<file path="src/rtl/stream_switch_pkt_arbiter.sv">
// stream_switch_pkt_arbiter: packet-atomic round-robin merge of NUM_IN AXI-Stream inputs
// Optional output skid buffer enabled by defining STREAM_SWITCH_ARB_OUT_REG_EN.
module stream_switch_pkt_arbiter #(
  parameter int NUM_IN = 2
) (
  input  logic                      axis_aclk,
  input  logic                      axis_rst,
  input  logic [NUM_IN-1:0]         s_axis_tvalid,
  input  logic [512*NUM_IN-1:0]     s_axis_tdata,
  input  logic [64*NUM_IN-1:0]      s_axis_tkeep,
  input  logic [NUM_IN-1:0]         s_axis_tlast,
  input  logic [16*NUM_IN-1:0]      s_axis_tuser_size,
  input  logic [16*NUM_IN-1:0]      s_axis_tuser_src,
  input  logic [16*NUM_IN-1:0]      s_axis_tuser_dst,
  output logic [NUM_IN-1:0]         s_axis_tready,
  output logic                      m_axis_tvalid,
  output logic [511:0]              m_axis_tdata,
  output logic [63:0]               m_axis_tkeep,
  output logic                      m_axis_tlast,
  output logic [15:0]               m_axis_tuser_size,
  output logic [15:0]               m_axis_tuser_src,
  output logic [15:0]               m_axis_tuser_dst,
  input  logic                      m_axis_tready,
  output logic [$clog2(NUM_IN)-1:0] grant_id,
  output logic                      busy,
  output logic [32*NUM_IN-1:0]      pkt_cnt
);
  localparam int GW = $clog2(NUM_IN);
  typedef enum logic {IDLE, BUSY} state_t;
  typedef struct packed {
    logic [511:0] data;
    logic [63:0]  keep;
    logic         last;
    logic [15:0]  size;
    logic [15:0]  src;
    logic [15:0]  dst;
  } beat_t;
  state_t              state_q, state_d;
  logic [GW-1:0]       grant_q, grant_d, last_q, last_d;
  logic [32*NUM_IN-1:0] pkt_cnt_q, pkt_cnt_d;
  logic [NUM_IN-1:0]   oth;
  logic                a_valid, a_ready, eop;
  beat_t               a_beat;
  // Round-robin pick: first requester after 'from', wrapping; descending scan lets the nearest win.
  function automatic logic [GW-1:0] rr(input logic [GW-1:0] from, input logic [NUM_IN-1:0] req);
    int idx;
    rr = from;
    for (int k = NUM_IN; k >= 1; k--) begin
      idx = (int'(from) + k) % NUM_IN;
      if (req[idx]) rr = GW'(idx);
    end
  endfunction
  // Mux the granted input onto the arbiter-side stream and route its ready back.
  always_comb begin
    a_valid = 1'b0;
    a_beat = '0;
    s_axis_tready = '0;
    if (state_q == BUSY) begin
      a_valid = s_axis_tvalid[grant_q];
      a_beat.data = s_axis_tdata[512*int'(grant_q) +: 512];
      a_beat.keep = s_axis_tkeep[64*int'(grant_q) +: 64];
      a_beat.last = s_axis_tlast[grant_q];
      a_beat.size = s_axis_tuser_size[16*int'(grant_q) +: 16];
      a_beat.src = s_axis_tuser_src[16*int'(grant_q) +: 16];
      a_beat.dst = s_axis_tuser_dst[16*int'(grant_q) +: 16];
      s_axis_tready[grant_q] = a_ready;
    end
  end
  // Grant FSM: arbitrate from IDLE, hold through tlast, hand over without a bubble when others wait.
  always_comb begin
    eop = (state_q == BUSY) && a_valid && a_ready && a_beat.last;
    oth = s_axis_tvalid;
    oth[grant_q] = 1'b0;
    state_d = state_q;
    grant_d = grant_q;
    last_d = last_q;
    pkt_cnt_d = pkt_cnt_q;
    if (state_q == IDLE) begin
      state_d = |s_axis_tvalid ? BUSY : IDLE;
      grant_d = |s_axis_tvalid ? rr(last_q, s_axis_tvalid) : grant_q;
    end else if (eop) begin
      last_d = grant_q;
      state_d = |oth ? BUSY : IDLE;
      grant_d = |oth ? rr(grant_q, oth) : grant_q;
      pkt_cnt_d[32*int'(grant_q) +: 32] = pkt_cnt_q[32*int'(grant_q) +: 32] + 32'd1;
    end
  end
  // State, grant and round-robin pointer registers.
  always_ff @(posedge axis_aclk or posedge axis_rst) begin
    if (axis_rst) begin
      state_q <= IDLE;
      grant_q <= '0;
      last_q <= GW'(NUM_IN - 1);
    end else begin
      state_q <= state_d;
      grant_q <= grant_d;
      last_q <= last_d;
    end
  end
  // Packet counters move only on a completed tlast handshake.
  always_ff @(posedge axis_aclk or posedge axis_rst) begin
    if (axis_rst) pkt_cnt_q <= '0;
    else if (eop) pkt_cnt_q <= pkt_cnt_d;
  end
  assign grant_id = grant_q;
  assign busy = (state_q == BUSY);
  assign pkt_cnt = pkt_cnt_q;
`ifdef STREAM_SWITCH_ARB_OUT_REG_EN
  beat_t      mem_q [2];
  logic       wp_q, rp_q, push, pop;
  logic [1:0] cnt_q;
  beat_t      o_beat;
  // Two-entry buffer: ready toward the arbiter depends only on occupancy, so it is a registered signal.
  always_comb begin
    a_ready = (cnt_q != 2'd2);
    push = a_valid && a_ready;
    m_axis_tvalid = (cnt_q != 2'd0);
    pop = m_axis_tvalid && m_axis_tready;
    o_beat = mem_q[rp_q];
    m_axis_tdata = o_beat.data;
    m_axis_tkeep = o_beat.keep;
    m_axis_tlast = o_beat.last;
    m_axis_tuser_size = o_beat.size;
    m_axis_tuser_src = o_beat.src;
    m_axis_tuser_dst = o_beat.dst;
  end
  // Buffer storage and pointers; cleared on reset so outputs read zero.
  always_ff @(posedge axis_aclk or posedge axis_rst) begin
    if (axis_rst) begin
      mem_q <= '{default: '0};
      wp_q <= 1'b0;
      rp_q <= 1'b0;
      cnt_q <= 2'd0;
    end else begin
      if (push) mem_q[wp_q] <= a_beat;
      wp_q <= wp_q ^ push;
      rp_q <= rp_q ^ pop;
      cnt_q <= cnt_q + 2'(push) - 2'(pop);
    end
  end
`else
  // Combinational output: downstream ready flows straight back to the granted input.
  always_comb begin
    a_ready = m_axis_tready;
    m_axis_tvalid = a_valid;
    m_axis_tdata = a_beat.data;
    m_axis_tkeep = a_beat.keep;
    m_axis_tlast = a_beat.last;
    m_axis_tuser_size = a_beat.size;
    m_axis_tuser_src = a_beat.src;
    m_axis_tuser_dst = a_beat.dst;
  end
`endif
endmodule

</file>
<file path="config.mk">
export PLATFORM = ihp-sg13g2
export DESIGN_NAME = stream_switch_pkt_arbiter
export DESIGN_NICKNAME = d
export VERILOG_FILES = /design/src/rtl/stream_switch_pkt_arbiter.sv
export SDC_FILE = /design/constraint.sdc
export NUM_CORES = 1
export LEC_CHECK = 0
export CAP_MARGIN = 20
export CORE_AREA = 18 18 651 654
export CTS_CLUSTER_DIAMETER = 120
export CTS_CLUSTER_SIZE = 8
export DETAILED_ROUTE_END_ITERATION = 8
export DIE_AREA = 0 0 669 672
export DONT_BUFFER_PORTS = 1
export PLACE_DENSITY_LB_ADDON = 0.1
export SLEW_MARGIN = 20
export SYNTH_ARGS = -nofsm -noshare
export SYNTH_HDL_FRONTEND = slang
export SYNTH_SLANG_ARGS = --single-unit
</file>
<file path="constraint.sdc">
create_clock -name axis_aclk -period 1.62 [get_ports axis_aclk]
set_input_delay 0.162 -clock axis_aclk [delete_from_list [all_inputs] [get_ports axis_aclk]]
set_output_delay 0.162 -clock axis_aclk [all_outputs]
set_load 0.01 [all_outputs]
</file>
==> results.cfg <==
[run_status]
status = finished with violations
violations = fanout limit, setup timing

[critical_path]
r2r_cells = 11
crit_path_start_kind = flop
ff2ff_setup_slack_ps = -20
crit_type = flop to output pin
critPathArrivalTime_ps = 1500
cp_data_required_time_ps = 1460
timing.rr.end = pkt_cnt[55]$_DFFE_PP0P_
endpoint_kind = output pin
reg2reg_from = grant_id$_DFFE_PP0P_
worst-path-max-fanout = 8

[die]
initial_utilization_pct = 6.044
coreArea_um2 = 401800
die_x_um = 669
dieArea_um2 = 449600
die_h_um = 672
nWellTaps = 0
rows = 168
ios = 1949

[synth]
ys_ff_latch = 67
synth-main-ff-cell = dfrbpq_1
syn-num-nets = 2971
syn_area_per_cell_um2 = 14.15
synth_common_cells = mux2_1, and2_1, buf_1
ys_types = 29
syn_inst = 1716
yosysWarnings = 1
synth_top_area_cell = mux2_1
syn_area_um2 = 24280
ys_seq_area_share_pct = 13.52
synth_most_common_cell = mux2_1
synth_top_area_share_pct = 47.60
yosys-top-cells-area = mux2_1, and2_1, dfrbpq_1

[layout]
drive_gt1_share_pct = 34.15
syn_to_final_growth_pct = 44.18
fin_area_um2 = 35010
fin_nets = 3376
final_cells = 2150
final_core_util_pct = 8.715

[job]
cap_violations = 0

[timing]
tightest_slew_ps = 306.0
hold_viol = 0
skew_ps = 8.206
fmax_mhz = 601.5
setup_ws_ps = -42.60
slew_viol_final = 0
period_minus_slack_ps = 1663
setup_viol_count_final = 28
whs_ps = 61.94
post-route-period-util_pct = 102.6
rsz0062_at_grt = true
slew_headroom_pct = 87.80
drv_fanout = 1

[detailed_routing]
drc_errors = 0
wl_metal2_um = 143800
avgRoutedWirePerCell_um = 147.6
dr.pass1.iters = 4
wl_metal3_um = 162700
wirelength_um = 317400
vias_per_cell = 7.412
drtIter0Drc = 1214
wl_metal4_um = 7916
ant_nets = 0
dr_total_vias = 15940

[global_routing]
grt_start_max_net_pins = 17
track_usage_pct = 8.605
gr-total-overflow = 0
grt_pass1_wl_um = 354800
grt_pass1_vias = 15860
antenna_found_initial = 174

[worst_hold_path]
hold_start = s_axis_tvalid[0]
holdCritPathClass = primary input to flop
holdPathStages = 1
min_to = grant_id$_DFFE_PP0P_

[placed_design]
place_area_um2 = 28770
numPlacedInstances = 2036
port_buffers = 0
gp_congestion = 0.6956
hpwl_um = 305700

[cts]
clk_pin_slew_ps = 20
clock_path_buffers = 2
cts_made_buffers = 17
clock_latency_ps = 230
cts_sinks = 67
cts.htree.levels = 4
cts_tree = done
root_buffer = buf_16

[pwr]
p_per_area_nw_per_um2 = 839.9
vdd_drop_max_mv = 8.935
p_total_mw = 29.41
p_leak_nw = 23150
[flip-flops by register name, indices dropped and copies added (netlist names)]
register / cells
pkt_cnt: 64
busy: 1
grant_id: 1
last_q: 1
[worst max path at each step]
stage,from,to,cells after the start
after floorplan,axis_rst,busy$_DFF_PP0_,1
after global placement,grant_id$_DFFE_PP0P_,m_axis_tkeep[0],8
after detailed placement,grant_id$_DFFE_PP0P_,m_axis_tkeep[46],8
after CTS,grant_id$_DFFE_PP0P_,pkt_cnt[60]$_DFFE_PP0P_,11
after global routing,grant_id$_DFFE_PP0P_,pkt_cnt[28]$_DFFE_PP0P_,11
final,grant_id$_DFFE_PP0P_,m_axis_tdata[89],11
[worst max-delay path: stages, from the launching register on]
cell and delay, ps:
dfrbpq_2 200, buf_8 90, buf_16 70, buf_2 90, buf_16 80, buf_16 70, buf_8 90, buf_16 80
buf_8 80, mux2_2 180, and2_2 140, buf_8 100
[per-layer routing]
metal,up-vias,GRT usage (%),share of wire (%)
Metal5,-,0.02767,0.93
Metal4,396,0.5042,2.5
Metal3,803,16.20,51
Metal2,8083,17.78,45
Metal1,6654,-,-
[where the power goes]
part / internal, mW / switching, mW
clock: 1.54 / 0.704
combinational: 14.1 / 10.6
sequential: 2.40 / 0.0464
[kinds of logic (layout without fill, tap and decap cells)]
kind of cell | count (synthesis) | after routing | share of synthesized area (%)
compound gates | 21 | 21 | 0.8142
xor+xnor | 62 | 62 | 3.706
buf+inv | 177 | 593 | 6.321
flops | 67 | 67 | 13.52
mux | 637 | 637 | 47.60
other cells | 0 | 18 | 0
simple gates | 752 | 752 | 28.04
[area by class of cell]
cell class / count / area (um2)
Multi-Input combinational cell: 1472 / 20150
Sequential cell: 67 / 3284
Clock inverter: 13 / 70.76
Antenna cell: 18 / 97.98
Clock buffer: 17 / 771.1
Inverter: 6 / 32.66
Timing Repair Buffer: 557 / 10610
Fill cell: 30560 / 366700
[timing repair]
action,in CTS,in global routing
hold buffers,0,0
setup buffers,22,63
gates resized for setup,463,368
endpoints found under the hold margin,0,0
endpoints found under the setup margin,596,469
pin swaps,15,37
[metrics by stage]
stage          setup slack [ps]  setup TNS [ps]
6_report                 -42.60          -332.5
4_1_cts                  -88.72           -3275
3_5_place_dp             -107.1           -4452
5_1_grt                  -190.6          -26490
2_1_floorplan             79.16               0
3_3_place_gp             -108.5           -5064
[cells in the final DEF (no fill, tap or decap), types with 18 or more instances in the layout]
cell,Yosys,layout
buf_4,1,27
and2_2,0,276
antennanp,0,18
buf_2,71,67
buf_16,2,112
inv_1,6,19
buf_8,3,161
xor2_1,21,21
dfrbpq_1,67,66
nand2_1,41,27
xnor2_1,41,41
mux2_2,0,61
nand3_1,29,29
mux2_1,637,576
buf_1,94,207
and2_1,633,357
(Power assumes the default switching activity.)
